**config.mk**
```make
export PLATFORM = asap7
export DESIGN_NAME = timer_cmd_tx_flat
export DESIGN_NICKNAME = d
export VERILOG_FILES = /design/src/rtl/timer_cmd_tx_if.sv /design/src/rtl/timer_cmd_tx.sv /design/src/flat_wrapper.sv
export SDC_FILE = /design/constraint.sdc
export NUM_CORES = 1
export LEC_CHECK = 0
export BUFFER_PORTS_ARGS = -buffer_cell BUFx2_ASAP7_75t_R
export CAP_MARGIN = 5
export CORE_AREA = 1 1 6.4 7.1
export CORNER = BC
export CTS_CLUSTER_DIAMETER = 25
export DETAILED_ROUTE_END_ITERATION = 12
export DIE_AREA = 0 0 7.4 8.1
export SYNTH_ARGS = -nofsm -noshare
export SYNTH_HDL_FRONTEND = slang
export SYNTH_SLANG_ARGS = --single-unit
```
**constraint.sdc**
```tcl
# times in ps, capacitances in fF
create_clock -name clk -period 175 [get_ports clk]
set_clock_uncertainty 20 [all_clocks]
set_input_delay 35 -clock clk [delete_from_list [all_inputs] [get_ports clk]]
set_output_delay 35 -clock clk [all_outputs]
set_load 10 [all_outputs]
```
**src/rtl/timer_cmd_tx_if.sv**
```systemverilog
// timer_cmd_tx_if: command handshake and receiver link of timer_cmd_tx
interface timer_cmd_tx_if;
  logic       cmd_valid;
  logic [3:0] cmd_delay;
  logic       cmd_ready;
  logic       data;
  logic       done;
  logic       ack;
  logic       busy;
  logic       timeout_err;
  modport master (output cmd_valid, cmd_delay, done, input cmd_ready, data, ack, busy, timeout_err);
  modport slave (input cmd_valid, cmd_delay, done, output cmd_ready, data, ack, busy, timeout_err);
endinterface

```
**src/rtl/timer_cmd_tx.sv**
```systemverilog
// timer_cmd_tx: serial timer-command transmitter (1101 + delay, done/ack, guard gap); watchdog under CMD_TX_TIMEOUT_EN
module timer_cmd_tx #(
  parameter int IDLE_GAP       = 2,
  parameter int TIMEOUT_CYCLES = 16000
) (
  input logic           clk,
  input logic           reset,
  timer_cmd_tx_if.slave bus
);
  typedef enum logic [3:0] {IDLE, H0, H1, H2, H3, D3, D2, D1, D0, WAIT_DONE, ACK, GAP} state_t;
  state_t     state, state_nx;
  logic [3:0] sr, gap_cnt;
  logic       to_hit;
  always_ff @(posedge clk or negedge reset) begin
    if (!reset) begin
      state   <= IDLE;
      sr      <= '0;
      gap_cnt <= '0;
    end else begin
      state <= state_nx;
      if (state == IDLE && bus.cmd_valid) sr <= bus.cmd_delay;
      else if (state inside {D3, D2, D1, D0}) sr <= {sr[2:0], 1'b0};
      gap_cnt <= (state_nx == GAP && state != GAP) ? 4'(IDLE_GAP - 1) :
                 (gap_cnt != 4'd0) ? gap_cnt - 4'd1 : gap_cnt;
    end
  end
`ifdef CMD_TX_TIMEOUT_EN
  localparam int TW = $clog2(TIMEOUT_CYCLES + 1);
  logic [TW-1:0] tcnt;
  logic          terr;
  assign to_hit = tcnt == TW'(TIMEOUT_CYCLES - 1);
  always_ff @(posedge clk or negedge reset) begin
    if (!reset) begin
      tcnt <= '0;
      terr <= 1'b0;
    end else begin
      tcnt <= (state == WAIT_DONE) ? tcnt + 1'b1 : '0;
      terr <= state == WAIT_DONE && !bus.done && to_hit;
    end
  end
  assign bus.timeout_err = terr;
`else
  logic unused_tc;
  assign unused_tc       = TIMEOUT_CYCLES > 0;
  assign to_hit          = 1'b0;
  assign bus.timeout_err = 1'b0;
`endif
  always_comb begin
    state_nx = state;
    unique case (state)
      IDLE:      if (bus.cmd_valid) state_nx = H0;
      H0:        state_nx = H1;
      H1:        state_nx = H2;
      H2:        state_nx = H3;
      H3:        state_nx = D3;
      D3:        state_nx = D2;
      D2:        state_nx = D1;
      D1:        state_nx = D0;
      D0:        state_nx = WAIT_DONE;
      WAIT_DONE: state_nx = bus.done ? ACK : to_hit ? GAP : WAIT_DONE;
      ACK:       state_nx = GAP;
      GAP:       if (gap_cnt == 4'd0) state_nx = IDLE;
      default:   state_nx = IDLE;
    endcase
    bus.cmd_ready = state == IDLE;
    bus.busy      = state != IDLE;
    bus.ack       = state == ACK;
    bus.data      = state inside {H0, H1, H3} || (state inside {D3, D2, D1, D0} && sr[3]);
  end
endmodule

```
**src/flat_wrapper.sv**
```systemverilog
// flat-port wrapper written by rule: the top's interface ports become plain ports
module timer_cmd_tx_flat 
#(
  parameter int IDLE_GAP       = 2,
  parameter int TIMEOUT_CYCLES = 16000
)
  (clk, reset, bus_cmd_valid, bus_cmd_delay, bus_done, bus_cmd_ready, bus_data, bus_ack, bus_busy, bus_timeout_err);
  timer_cmd_tx_if bus_i ();
  input logic clk;
  input logic reset;
  input wire logic [$bits(bus_i.cmd_valid)-1:0] bus_cmd_valid;
  input wire logic [$bits(bus_i.cmd_delay)-1:0] bus_cmd_delay;
  input wire logic [$bits(bus_i.done)-1:0] bus_done;
  output wire logic [$bits(bus_i.cmd_ready)-1:0] bus_cmd_ready;
  output wire logic [$bits(bus_i.data)-1:0] bus_data;
  output wire logic [$bits(bus_i.ack)-1:0] bus_ack;
  output wire logic [$bits(bus_i.busy)-1:0] bus_busy;
  output wire logic [$bits(bus_i.timeout_err)-1:0] bus_timeout_err;
  assign bus_i.cmd_valid = bus_cmd_valid;
  assign bus_i.cmd_delay = bus_cmd_delay;
  assign bus_i.done = bus_done;
  assign bus_cmd_ready = bus_i.cmd_ready;
  assign bus_data = bus_i.data;
  assign bus_ack = bus_i.ack;
  assign bus_busy = bus_i.busy;
  assign bus_timeout_err = bus_i.timeout_err;
  timer_cmd_tx #(.IDLE_GAP(IDLE_GAP), .TIMEOUT_CYCLES(TIMEOUT_CYCLES)) u_core (.clk(clk), .reset(reset), .bus(bus_i));
endmodule
```
; ---- Word level (Yosys, flattened, before mapping)
; Cells that the tools add are included.
[totals]
register_bits = 12
input_bits = 8
elab_cells = 37
[classes]
addsub = 1
eq_ne = 13
n_mux = 8
reduce_logical = 12
[op_table]
columns = operator, n
row1 = one-hot mux 4 bit (12 select lines), 1
row2 = two-way mux 4 bit, 6
row3 = "equality test 4 bit, second input constant", 5
row4 = "equality test 4 x 3 -> 1 bit, second input constant", 4
row5 = nonzero test 4 bit, 3
row6 = "equality test 4 x 2 -> 1 bit, second input constant", 2
row7 = zero test 4 bit, 2
row8 = "equality test 4 x 1 -> 1 bit, second input constant", 1
row9 = "!= test 4 bit, second input constant", 1
row10 = nonzero test 2 bit, 2
row11 = "subtractor 4 x 1 -> 4 bit, second input constant", 1
row12 = logical AND 1 bit, 3
row13 = nonzero test 3 bit, 1
row14 = two-way mux 2 bit, 1
row15 = logical OR 1 bit, 1

; ---- Logic depth before layout (Yosys ltp)
; Gate-level depths: netlist (run 1).
[depth]
ltp_word = 6
depth_mapped = 6
mapped_depth_nobuf = 5

; ---- Worst setup path before layout (run 1)
; No wires, ideal clock.
[synth_timing]
path_kind = reg2out
startpoint = reg u_core.state[3]
endpoint = out bus_data
arrival_time_ps = 152.2
setup_slack_ps = -32.2
path_stages_with_launch = 6
path_buffers = 1
cell_sequence = DFFASRHQNx1 -> INVx1 -> AND4x2 -> BUFx6f -> AO21x1 -> AO22x1
[synth_via]
elab_chain_cells = 4
elab_cells_between_ends = 11
cone_classes = 7 x eq/ne / 4 x reduce/logical
[synth_lines]
columns = item, line
row1 = "start, declared", timer_cmd_tx.sv:11  ; state_t state, state_nx;
row2 = "start signal, assigned", timer_cmd_tx.sv:20  ; state <= state_nx;
row3 = equality test 4 x 3 -> 1 bit or equality test 4 bit (tied branches), timer_cmd_tx.sv:68  ; bus.data = state inside {H0, H1, H3} || (state inside {D3, D2, D1, D0} && sr[3]);
row4 = nonzero test 4 bit, timer_cmd_tx.sv:68
row5 = logical AND 1 bit, timer_cmd_tx.sv:68
row6 = logical OR 1 bit (*), timer_cmd_tx.sv:68
row7 = "end, declared", flat_wrapper.sv:15  ; output wire logic [$bits(bus_i.data)-1:0] bus_data;
; Mark *: on every way between the ends. The rest lies on a longest branch, timed or not.

; ---- Worst setup path after layout (run 1)
[layout_timing]
startpoint = reg u_core.state[0]
endpoint = out bus_ack
[layout_via]
elab_chain_cells = 1
[layout_lines]
columns = item, line
row1 = equality test 4 bit, timer_cmd_tx.sv:67  ; bus.ack = state == ACK;
row2 = "end, declared", flat_wrapper.sv:16  ; output wire logic [$bits(bus_i.ack)-1:0] bus_ack;
; No other way between the ends.

==> flow_summary.rst, run 1 <==
.. list-table::
   :header-rows: 1

   * - Metric
     - Value
   * - Setup slack after layout
     - -48.0 ps
   * - Register clock-pin slew on the reported worst setup and hold paths
     - 17 ps
   * - CP Max Fanout
     - 5
   * - Failing checks
     - setup timing
   * - Placer Congestion
     - 0.499
   * - Number of library cell types mapped by synthesis
     - 27
   * - Per-instance average area after synthesis
     - around 0.14 µm²
   * - Via count
     - 927
   * - Largest cells by area after synthesis
     - DFFASRHQNx1 (38%), OAI21x1 (6.9%), AO31x2 (5.9%)
   * - Placed instance count
     - 161
   * - Worst endpoint data arrival time
     - 168 ps
   * - Total internal power
     - 630 µW
   * - Starting utilization of the core area
     - 37.5%
   * - Leakage component of the power
     - 0.00968 µW
   * - Final setup violation count
     - 10
   * - Part of the power in combinational logic
     - 71.3%
   * - Count of warnings emitted by yosys
     - 1
   * - Library cell occupying the most area in the post-synthesis netlist
     - DFFASRHQNx1
   * - Vert. Die Dim
     - around 8 µm
   * - M2 WL
     - 72 µm
   * - M3 WL post-DR
     - 125 µm
   * - Final antenna diode count
     - 0
   * - Num CTS Buffers
     - 3
   * - H-tree levels
     - 1
   * - Antenna-violating nets left
     - 0
   * - Synth async-reset ratio
     - 100%
   * - Global-route wire length before repair
     - between 300 and 400 µm
   * - FP Rows
     - 22
   * - Setup Crit Path Kind
     - reg -> out
   * - Top-level I/O count
     - 13
   * - Die outline area
     - between 50 and 60 µm²
   * - M4 WL
     - 13 µm
   * - Total number of nets in the final design
     - 143
   * - Clock share of power
     - 8.1%
   * - Area Growth Syn to Fin
     - 44.3%
   * - Most used flip-flop cell after synthesis
     - DFFASRHQNx1
   * - Port Buffer Count
     - 11
   * - Worst IR drop on VDD
     - 29.5 mV
   * - Share of synthesized area occupied by flip-flops and latches
     - 38.2%
   * - CP Launch Type
     - flip-flop
   * - Endpoint class of the critical path
     - output port
   * - Share of power burned in registers
     - 20.6%
   * - Max Fclk
     - 4.48 GHz
   * - Root Buffer Master
     - BUFx2
   * - Worst min-delay path class
     - in -> reg
   * - Non-Filler Cell Area, Final
     - 17.2 µm²
   * - Clock tree from TritonCTS
     - done
   * - Clock network latency to the later pin of the worst-skew pair
     - approximately 30 ps
   * - Count of pins over their slew limit
     - 0
   * - Post-Synthesis Cell Area
     - 11.9 µm²
   * - Max-cap violations
     - 0
   * - Overall routing resource usage
     - 5.09%
   * - Sw frac
     - ~40%
   * - Switching power
     - around 410 µW
   * - Overall overflow remaining after global route
     - 0
   * - Maximum number of pins on one net before global-route repair
     - 13
   * - Total power divided by cell area
     - 60,700 mW/mm²
   * - Fillers
     - 190
   * - Vias in the first global route
     - about 900
   * - Detailed Place HPWL
     - 167 µm
   * - Worst rel slew slack
     - 87.1%
   * - Post-route insts no fill
     - roughly 180
   * - Initial DRC Count
     - 36
   * - Post-synthesis register bit count
     - 12
   * - Run status
     - finished with violations
   * - Final worst-path cycle share
     - 127%
   * - Area of the core
     - 31.8 µm²
   * - Ratio of cells with drive above 1 in the final layout
     - 52.2%
   * - Synth Instances
     - 85
   * - First-pass iteration count of the detailed router
     - 2
   * - Min cycle time layout
     - 223 ps
   * - Final hold viol count
     - 0
   * - Worst Path Required
     - 120 ps
   * - Unrepaired setup endpoints after global routing
     - yes
   * - Width of the chip
     - 7.40 µm
   * - Worst slack, placed
     - -20.4 ps
   * - Total DRC errors in the routed layout
     - 0
   * - Actual slew at the worst max-slew pin
     - 41.4 ps
   * - Fin Setup TNS
     - -278 ps
   * - Portion of synthesized cell area occupied by the leading cell type
     - 38.2%
   * - Via/cell ratio
     - 5.21
   * - Placement-stage cell area
     - approximately 15 µm²
   * - CTS max path bufs
     - 2
   * - Post-DR wirelength/cell
     - about 1.3 µm
   * - Overall routed net length
     - 229 µm
   * - Clock Sinks
     - 12
## worst max-delay path, stage by stage (launching register included)
cell and delay [ps]:
DFFASRHQNx1 54, BUFx3 19, INVx2 6, OR4x2 32, INVx2 8, BUFx6f 16
## cell type report
cell class / count / area (µm²) / area share [%]
Sequential cell: 12 / 4.55 / 26.5
Tap cell: 44 / 1.28 / 7.46
Inverter: 12 / 0.642 / 3.73
Multi-Input combinational cell: 51 / 5.88 / 34.2
Clock buffer: 4 / 0.394 / 2.29
Tie cell: 13 / 0.569 / 3.31
Timing Repair Buffer: 42 / 3.88 / 22.6
## sequential cells by signal, indices dropped and copies added (netlist names)
register        count
u_core.gap_cnt      4
u_core.sr           4
u_core.state        4
## synthesized netlist by cell type (all sizes together), types with 2 or more instances
library cell and n:
OR4 2, BUF 8, NAND2 3, OA211 4, AND4 2, AO22 2
DFFASRHQN 12, AO31 3, XOR2 2, OR3 4, AO21 6, INV 12
NOR2 2, AND3 7, OAI21 7, AND2 4
## power by group through the flow
stage	clock network, µW	registers [µW]	logic, µW
6_report	84.5	214	744
5_1_grt	90.3	218	770
4_1_cts	86.8	213	710
3_5_place_dp	0	216	652
3_3_place_gp	0	214	650
2_1_floorplan	0	212	541
## cell families after synthesis
family          after synthesis  synth area share, %
xor+xnor                      3                 4.04
simple gates                 24                 18.5
flops                        12                 38.2
other cells                   2                0.734
buf+inv                      20                 13.3
compound gates               24                 25.2
## stage by stage
stage / util, % / hold WS (ps) / total power (µW)
2_1_floorplan: - / -1.90 / 752
3_3_place_gp: 48.2 / 19.4 / 865
3_5_place_dp: 48.2 / 19.3 / 868
4_1_cts: 52.2 / 0.000375 / 1010
5_1_grt: 54.1 / 5.58 / 1080
6_report: 54.1 / 6.63 / 1040
## layout by cell type (no fill, tap or decap), drive strengths merged, types with 4 or more instances in the layout
cell | netlist | layout
AND2 | 4 | 4
AND3 | 7 | 7
AO21 | 6 | 6
BUF | 8 | 46
DFFASRHQN | 12 | 12
INV | 12 | 12
OA211 | 4 | 4
OAI21 | 7 | 7
OR3 | 4 | 4
TIEHI | 1 | 12
## what timing repair did
item / in CTS / in global routing
hold endpoints to repair: 14 / 2
setup buffers: 3 / 5
hold buffers: 4 / 2
resized for setup: 13 / 2
endpoints found under the setup margin: 11 / 14
pin swaps: 2 / 4
## layer usage
layer / up-vias / share of wire, % / GRT usage (%)
M2: 503 / 31 / 9.82
M1: 371 / - / -
M6: 0 / 0 / 0
M3: 36 / 55 / 10.3
M5: 0 / 7.4 / 3.17
M4: 17 / 5.7 / 1.53
M7: - / 0 / 0
## final timing paths
| kind | from | endpoint | slack (ps) | depth (start not counted) |
|---|---|---|---|---|
| setup / recovery | u_core.state[0]$_DFF_PN0_ | bus_ack | -48 | 5 |
| setup reg to reg | u_core.state[0]$_DFF_PN0_ | u_core.sr[3]$_DFFE_PN0P_ | -27 | 6 |
| hold reg to reg | u_core.sr[0]$_DFFE_PN0P_ | u_core.sr[0]$_DFFE_PN0P_ | 30 | 2 |
| max in group asynchronous | reset | u_core.gap_cnt[0]$_DFFE_PN0P_ | 116 | 3 |
| hold / removal | bus_cmd_delay[0] | u_core.sr[0]$_DFFE_PN0P_ | 7 | 4 |
| min in group asynchronous | reset | u_core.sr[3]$_DFFE_PN0P_ | 8 | 3 |
Power figures use the tool's default switching activity.
==> inputs of run 2 (changes only) <==
ABC_AREA = 1   (was unset)
CORE_AREA = 1 1 6.7 7.5   (was 1 1 6.4 7.1)
DIE_AREA = 0 0 7.7 8.5   (was 0 0 7.4 8.1)
GPL_ROUTABILITY_DRIVEN = 0   (was unset)
==> flow_summary.rst, run 2 <==
.. list-table::
   :header-rows: 1

   * - Metric
     - Value
   * - Buffer and inverter count on the worst path
     - 3 (-1)
   * - Count of pins over their slew limit
     - 0 (unchanged)
   * - Hold path start
     - bus_cmd_delay[0]
   * - H-tree levels
     - 1 (unchanged)
   * - Setup Crit Path Kind
     - reg -> out
   * - Number of library cell types mapped by synthesis
     - 24 (-11%)
   * - Overall routing resource usage
     - 5.10% (+0.0086 points)
   * - Antenna-violating nets left
     - 0 (unchanged)
   * - Initial DRC Count
     - 16 (-56%)
   * - Ratio of cells with drive above 1 in the final layout
     - 47.8% (-4.4 points)
   * - Worst r2r src
     - u_core.state[2]$_DFF_PN0_
   * - Largest delay share family, worst path
     - flip-flops
   * - Overall routed net length
     - 237 µm (+3.5%)
   * - Total power divided by cell area
     - 57,400 mW/mm² (-5.5%)
   * - Synth Instances
     - 103 (+21%)
   * - Cell repeated most along the worst path
     - BUFx6f
   * - Die outline area
     - 65.5 µm² (+9.2%)
   * - CTS max path bufs
     - 2 (unchanged)
   * - Via count
     - 975 (+5.2%)
   * - Final antenna diode count
     - 0 (unchanged)
   * - Maximum number of pins on one net before global-route repair
     - 13 (unchanged)
   * - Width of the chip
     - 7.70 µm (+4.1%)
   * - Worst Path Required
     - 120 ps (about the same)
   * - Starting utilization of the core area
     - 39.2% (+1.7 points)
   * - M2 WL
     - 80 µm (+11%)
   * - Clock tree from TritonCTS
     - done
   * - Port Buffer Count
     - 11 (unchanged)
   * - Post-Synthesis Cell Area
     - 13.8 µm² (+16%)
   * - FP Rows
     - 23 (+4.5%)
   * - Post-route insts no fill
     - 207 (+16%)
   * - Worst reg2reg path endpoint
     - u_core.sr[1]$_DFFE_PN0P_
   * - Run status
     - finished with violations
   * - Register clock-pin slew on the reported worst setup and hold paths
     - 18 ps (about the same)
   * - Number of stages on the worst hold path
     - 4 (unchanged)
   * - Worst rel slew slack
     - 86.8% (-0.25 points)
   * - Share of synthesized area occupied by flip-flops and latches
     - 33.0% (-5.2 points)
   * - Biggest regs
     - u_core.gap_cnt x4, u_core.sr x4, u_core.state x4
   * - Commonest cells after routing, fill and taps aside
     - BUFx3 (28), NAND2x1 (14), BUFx2 (13)
   * - Synth async-reset ratio
     - 100% (unchanged)
   * - Count of warnings emitted by yosys
     - 1 (unchanged)
   * - Endpoint class of the critical path
     - output port
   * - Largest cells by area after synthesis
     - DFFASRHQNx1 (33%), NAND2x1 (10%), NOR2x1 (8.2%)
   * - Global-route wire length before repair
     - 417 µm (+11%)
   * - Area of the core
     - 35.2 µm² (+11%)
   * - Area Growth Syn to Fin
     - 47.8%
   * - Worst endpoint data arrival time
     - 168 ps (about the same)
   * - Leakage component of the power
     - 0.0120 µW (+24%)
   * - Placed instance count
     - 193 (+20%)
   * - Slack of the worst reg-to-reg path
     - -23 ps (+4 ps)
   * - Worst IR drop on VDD
     - 22.7 mV (-23%)
   * - Min cycle time layout
     - 223 ps (-0.274 ps)
   * - Portion of synthesized cell area occupied by the leading cell type
     - 33.0% (-5.2 points)
   * - Worst min-delay path class
     - in -> reg
   * - Cell depth of the worst flop-to-flop path
     - 8 (+2)
   * - Via/cell ratio
     - 4.71 (-9.6%)
   * - First-pass iteration count of the detailed router
     - 3 (+1)
   * - Setup slack after layout
     - -47.7 ps (+0.274 ps)
   * - Actual slew at the worst max-slew pin
     - 42.2 ps (+0.807 ps)
   * - Vias in the first global route
     - 1,068 (+18%)
   * - Most common cell after layout, fill and taps aside
     - BUFx3
   * - Per-instance average area after synthesis
     - 0.134 µm² (-4.4%)
   * - Max-cap violations
     - 0 (unchanged)
   * - Vert. Die Dim
     - 8.50 µm (+4.9%)
   * - Unrepaired setup endpoints after global routing
     - yes
   * - Max Fclk
     - 4.49 GHz (+0.12%)
   * - Util after Layout
     - 57.9% (+3.8 points)
   * - CP Max Fanout
     - 4 (-1)
   * - Root Buffer Master
     - BUFx2
   * - Failing checks
     - setup timing
   * - Fillers
     - 209 (+10%)
   * - Final worst-path cycle share
     - 127% (-0.16 points)
   * - Num CTS Buffers
     - 3 (unchanged)
   * - Final hold viol count
     - 0 (unchanged)
   * - Post-synthesis register bit count
     - 12 (unchanged)
   * - Non-Filler Cell Area, Final
     - 20.4 µm² (+19%)
   * - Maximum cell stage delay along the critical path
     - 55 ps (about the same)
   * - M4 WL
     - 16 µm (+23%)
   * - Clock network latency to the later pin of the worst-skew pair
     - 30 ps (about the same)
   * - Post-DR wirelength/cell
     - 1.14 µm (-11%)
   * - Total DRC errors in the routed layout
     - 0 (unchanged)
   * - Most used flip-flop cell after synthesis
     - DFFASRHQNx1
   * - M3 WL post-DR
     - 134 µm (+7.2%)
   * - Placement-stage cell area
     - 18.3 µm² (+20%)
   * - Worst-path cell with the longest stage delay
     - DFFASRHQNx1
   * - Overall overflow remaining after global route
     - 0 (unchanged)
   * - Most frequently used cell type in the post-synthesis netlist
     - NAND2x1
   * - Cell-by-cell listing of the critical path
     - BUFx6f, NAND2x2, INVx1, AOI22x1, OAI21x1, BUFx6f
   * - Library cell occupying the most area in the post-synthesis netlist
     - DFFASRHQNx1
   * - Final setup violation count
     - 11 (+1)
   * - Top-level I/O count
     - 13 (unchanged)
   * - CP Launch Type
     - flip-flop
   * - Worst hold endpoint
     - u_core.sr[0]$_DFFE_PN0P_
   * - Detailed Place HPWL
     - 202 µm (+21%)
   * - Fin Setup TNS
     - -288 ps (-10.2 ps)
   * - Clock Sinks
     - 12 (unchanged)
   * - Total number of nets in the final design
     - 170 (+19%)
   * - Most instantiated cells after synthesis
     - NAND2x1 (16), INVx1 (15), NOR2x1 (13), DFFASRHQNx1 (12)
==> run 2: cell count changes after synthesis, moves of 4 or more <==
cell / before / now
AO21x1: 6 / 1
INVx1: 9 / 15
NAND2x1: 3 / 16
NAND2x2: 0 / 6
NOR2x1: 2 / 13
NOR2x2: 0 / 4
OA211x2: 4 / 0
OR3x1: 4 / 0
==> run 2: how the worst max path moves through the flow <==
stage                         startpoint        to  depth (start not counted)
6_report       u_core.state[2]$_DFF_PN0_  bus_data                          6
5_1_grt        u_core.state[2]$_DFF_PN0_  bus_data                          6
4_1_cts        u_core.state[2]$_DFF_PN0_  bus_data                          6
3_5_place_dp   u_core.state[1]$_DFF_PN0_  bus_data                          5
3_3_place_gp   u_core.state[0]$_DFF_PN0_  bus_data                          5
2_1_floorplan  u_core.state[2]$_DFF_PN0_  bus_data                          6
==> run 2: worst min-delay path: stages <==
cell and delay [ps]:
BUFx2 10, BUFx2 13, NAND2x2 6, OAI21x1 5
==> run 2: logic make-up after synthesis <==
kind of cell	Yosys count	share of synthesized area [%]
simple gates	51	39.7
flops	12	33.0
buf+inv	22	11.7
xor+xnor	3	3.49
other cells	2	0.634
compound gates	13	11.4
==> run 2: final cells by class <==
class	count	area, µm²	share of cell area (%)
inverters	17	0.991	4.86
tie cells	13	0.569	2.79
well taps	46	1.34	6.58
clock buffers	4	0.394	1.93
repair buffers	48	4.64	22.7
flip-flops and latches	12	4.55	22.3
multi-input cells	67	7.90	38.8
==> run 2: where the power goes <==
part / internal, µW / switching [µW]
combinational: 424 / 454
sequential: 165 / 40.6
clock: 48.6 / 36.1
total: 638 / 531
==> run 2: metal layers <==
metal | vias up | share of wire, % | track usage [%]
M7 | - | 0 | 0
M2 | 527 | 34 | 8.78
M4 | 11 | 6.8 | 1.72
M3 | 25 | 57 | 12.4
M6 | 0 | 0 | 0
M1 | 412 | - | -
M5 | 0 | 2.1 | 1.47
==> run 2: repair_timing <==
action	4_1_cts	5_1_grt
gates cloned	0	0
hold buffers	3	0
setup endpoints to repair	12	14
pin swaps	11	11
endpoints found under the hold margin	13	0
resized for setup	20	7
setup buffers	6	2
==> run 2: stage by stage <==
stage	hold slack, ps	setup slack (ps)	total power (µW)
floorplan	-1.90	-24.4	780
detailed placement	18.3	-19.9	966
global route	3.94	-54.5	1210
global placement	18.9	-18.9	958
finish	5.65	-47.7	1170
CTS	4.82	-47.8	1160
==> inputs of run 3 (changes only) <==
ABC_AREA = 0   (was 1)
CORE_AREA = 1 1 6.6 6.8   (was 1 1 6.7 7.5)
DIE_AREA = 0 0 7.6 7.8   (was 0 0 7.7 8.5)
==> flow_summary.rst, run 3 (synthesized netlist as in run 1, its figures left out) <==
.. list-table::
   :header-rows: 1

   * - Metric
     - Value
   * - Leakage component of the power
     - 0.00932 µW (-22%)
   * - Biggest regs
     - u_core.gap_cnt x4, u_core.sr x4, u_core.state x4
   * - First-pass iteration count of the detailed router
     - 2 (-1)
   * - Clock Sinks
     - 12 (unchanged)
   * - Run status
     - finished with violations
   * - Worst IR drop on VDD
     - 33.3 mV (+47%)
   * - Worst endpoint data arrival time
     - 168 ps (about the same)
   * - Ratio of cells with drive above 1 in the final layout
     - 50.4% (+2.6 points)
   * - Detailed Place HPWL
     - 171 µm (-16%)
   * - Maximum cell stage delay along the critical path
     - 56 ps (about the same)
   * - CTS max path bufs
     - 2 (unchanged)
   * - Max-cap violations
     - 0 (unchanged)
   * - Cell depth of the worst flop-to-flop path
     - 7 (-1)
   * - Maximum number of pins on one net before global-route repair
     - 13 (unchanged)
   * - Cell repeated most along the worst path
     - BUFx6f
   * - Overall overflow remaining after global route
     - 0 (unchanged)
   * - Via count
     - 900 (-7.7%)
   * - Failing checks
     - setup timing
   * - Setup slack after layout
     - -48.1 ps (-0.333 ps)
   * - Commonest cells after routing, fill and taps aside
     - BUFx2 (16), BUFx3 (15), DFFASRHQNx1 (12), TIEHIx1 (12)
   * - Placement-stage cell area
     - 14.9 µm² (-19%)
   * - Unrepaired setup endpoints after global routing
     - yes
   * - Vias in the first global route
     - 916 (-14%)
   * - Total number of nets in the final design
     - 138 (-19%)
   * - Port Buffer Count
     - 11 (unchanged)
   * - Util after Layout
     - 53.3% (-4.6 points)
   * - Top-level I/O count
     - 13 (unchanged)
   * - Area Growth Syn to Fin
     - 41.0%
   * - Cell-by-cell listing of the critical path
     - BUFx6f, INVx5, OR4x2, INVx2, BUFx6f
   * - Overall routing resource usage
     - 5.26% (+0.16 points)
   * - Root Buffer Master
     - BUFx2
   * - Final setup violation count
     - 10 (-1)
   * - Total power divided by cell area
     - 60,900 mW/mm² (+6.2%)
   * - Worst min-delay path class
     - in -> reg
   * - Global-route wire length before repair
     - 385 µm (-7.7%)
   * - Worst-path cell with the longest stage delay
     - DFFASRHQNx1
   * - Clock tree from TritonCTS
     - done
   * - Min cycle time layout
     - 223 ps (+0.333 ps)
   * - Initial DRC Count
     - 16 (unchanged)
   * - Non-Filler Cell Area, Final
     - 16.8 µm² (-18%)
   * - Width of the chip
     - 7.60 µm (-1.3%)
   * - Die outline area
     - 59.3 µm² (-9.4%)
   * - Register clock-pin slew on the reported worst setup and hold paths
     - 18 ps (about the same)
   * - Max Fclk
     - 4.48 GHz (-0.15%)
   * - H-tree levels
     - 1 (unchanged)
   * - Overall routed net length
     - 230 µm (-3.0%)
   * - Via/cell ratio
     - 5.26 (+12%)
   * - CP Launch Type
     - flip-flop
   * - Number of stages on the worst hold path
     - 4 (unchanged)
   * - Num CTS Buffers
     - 3 (unchanged)
   * - FP Rows
     - 21 (-8.7%)
   * - Area of the core
     - 31.5 µm² (-10%)
   * - Antenna-violating nets left
     - 0 (unchanged)
   * - Total DRC errors in the routed layout
     - 0 (unchanged)
   * - Count of pins over their slew limit
     - 0 (unchanged)
   * - Post-DR wirelength/cell
     - 1.35 µm (+17%)
   * - Worst rel slew slack
     - 87.0% (+0.23 points)
   * - Vert. Die Dim
     - 7.80 µm (-8.2%)
   * - Setup Crit Path Kind
     - reg -> out
   * - Most common cell after layout, fill and taps aside
     - BUFx2
   * - Final worst-path cycle share
     - 127% (+0.19 points)
   * - Worst Path Required
     - 120 ps (about the same)
   * - Endpoint class of the critical path
     - output port
   * - Final antenna diode count
     - 0 (unchanged)
   * - Clock network latency to the later pin of the worst-skew pair
     - 31 ps (about the same)
   * - Final hold viol count
     - 0 (unchanged)
   * - Actual slew at the worst max-slew pin
     - 41.5 ps (-0.735 ps)
   * - Starting utilization of the core area
     - 37.8% (-1.4 points)
   * - CP Max Fanout
     - 5 (+1)
[run 3: repair_timing]
| item | 4_1_cts | 5_1_grt |
|---|---|---|
| setup buffers | 4 | 5 |
| hold endpoints to repair | 15 | 1 |
| setup endpoints to repair | 11 | 14 |
| hold buffers | 5 | 1 |
| gates resized for setup | 17 | 3 |
| pin swaps | 5 | 7 |
[run 3: layer usage]
layer | vias to the layer above | wire [µm] | global-route usage, %
M7 | - | 0 | 0
M6 | 0 | 0 | 0
M5 | 0 | 15 | 3.06
M4 | 15 | 12 | 1.59
M3 | 36 | 123 | 11.4
M2 | 488 | 79 | 9.71
M1 | 361 | - | -
[run 3: final cells by class]
class,count,area [µm²]
Fill cell,174,14.7
Multi-Input combinational cell,51,5.88
Sequential cell,12,4.55
Timing Repair Buffer,37,3.54
Tap cell,42,1.22
Inverter,12,0.642
Tie cell,13,0.569
Clock buffer,4,0.394
[run 3: path summary, 6_finish.rpt]
check | from | endpoint | slack [ps]
setup / recovery | u_core.state[2]$_DFF_PN0_ | bus_ack | -48
hold / removal | bus_cmd_delay[0] | u_core.sr[0]$_DFFE_PN0P_ | 5
setup reg to reg | u_core.state[0]$_DFF_PN0_ | u_core.sr[0]$_DFFE_PN0P_ | -33
hold reg to reg | u_core.gap_cnt[3]$_DFFE_PN0P_ | u_core.gap_cnt[3]$_DFFE_PN0P_ | 30
max in group asynchronous | reset | u_core.state[3]$_DFF_PN0_ | 116
min in group asynchronous | reset | u_core.sr[3]$_DFFE_PN0P_ | 8
[run 3: metrics by stage]
stage	hold slack [ps]	TNS (ps)	power [µW]	cells	setup slack, ps
finish	5.47	-285	1020	171	-48.1
global route	5.28	-336	1060	171	-53.7
CTS	0.535	-244	1010	168	-48.6
detailed placement	19.3	-149	847	155	-23.9
global placement	19.3	-141	840	155	-23.1
floorplan	-1.90	-24.4	752	96	-20.7
[run 3: worst max-delay path: cells and delay by family, from the launching register on]
family	cells	cell delay, ps
DFF	1	56
buffers and inverters	4	49
and+or+nand+nor	1	31
[run 3: report_power, final]
group	internal, µW	total [µW]	switching, µW
Sequential	173	216	42.7
Combinational	390	721	331
Clock	48.6	85.2	36.6
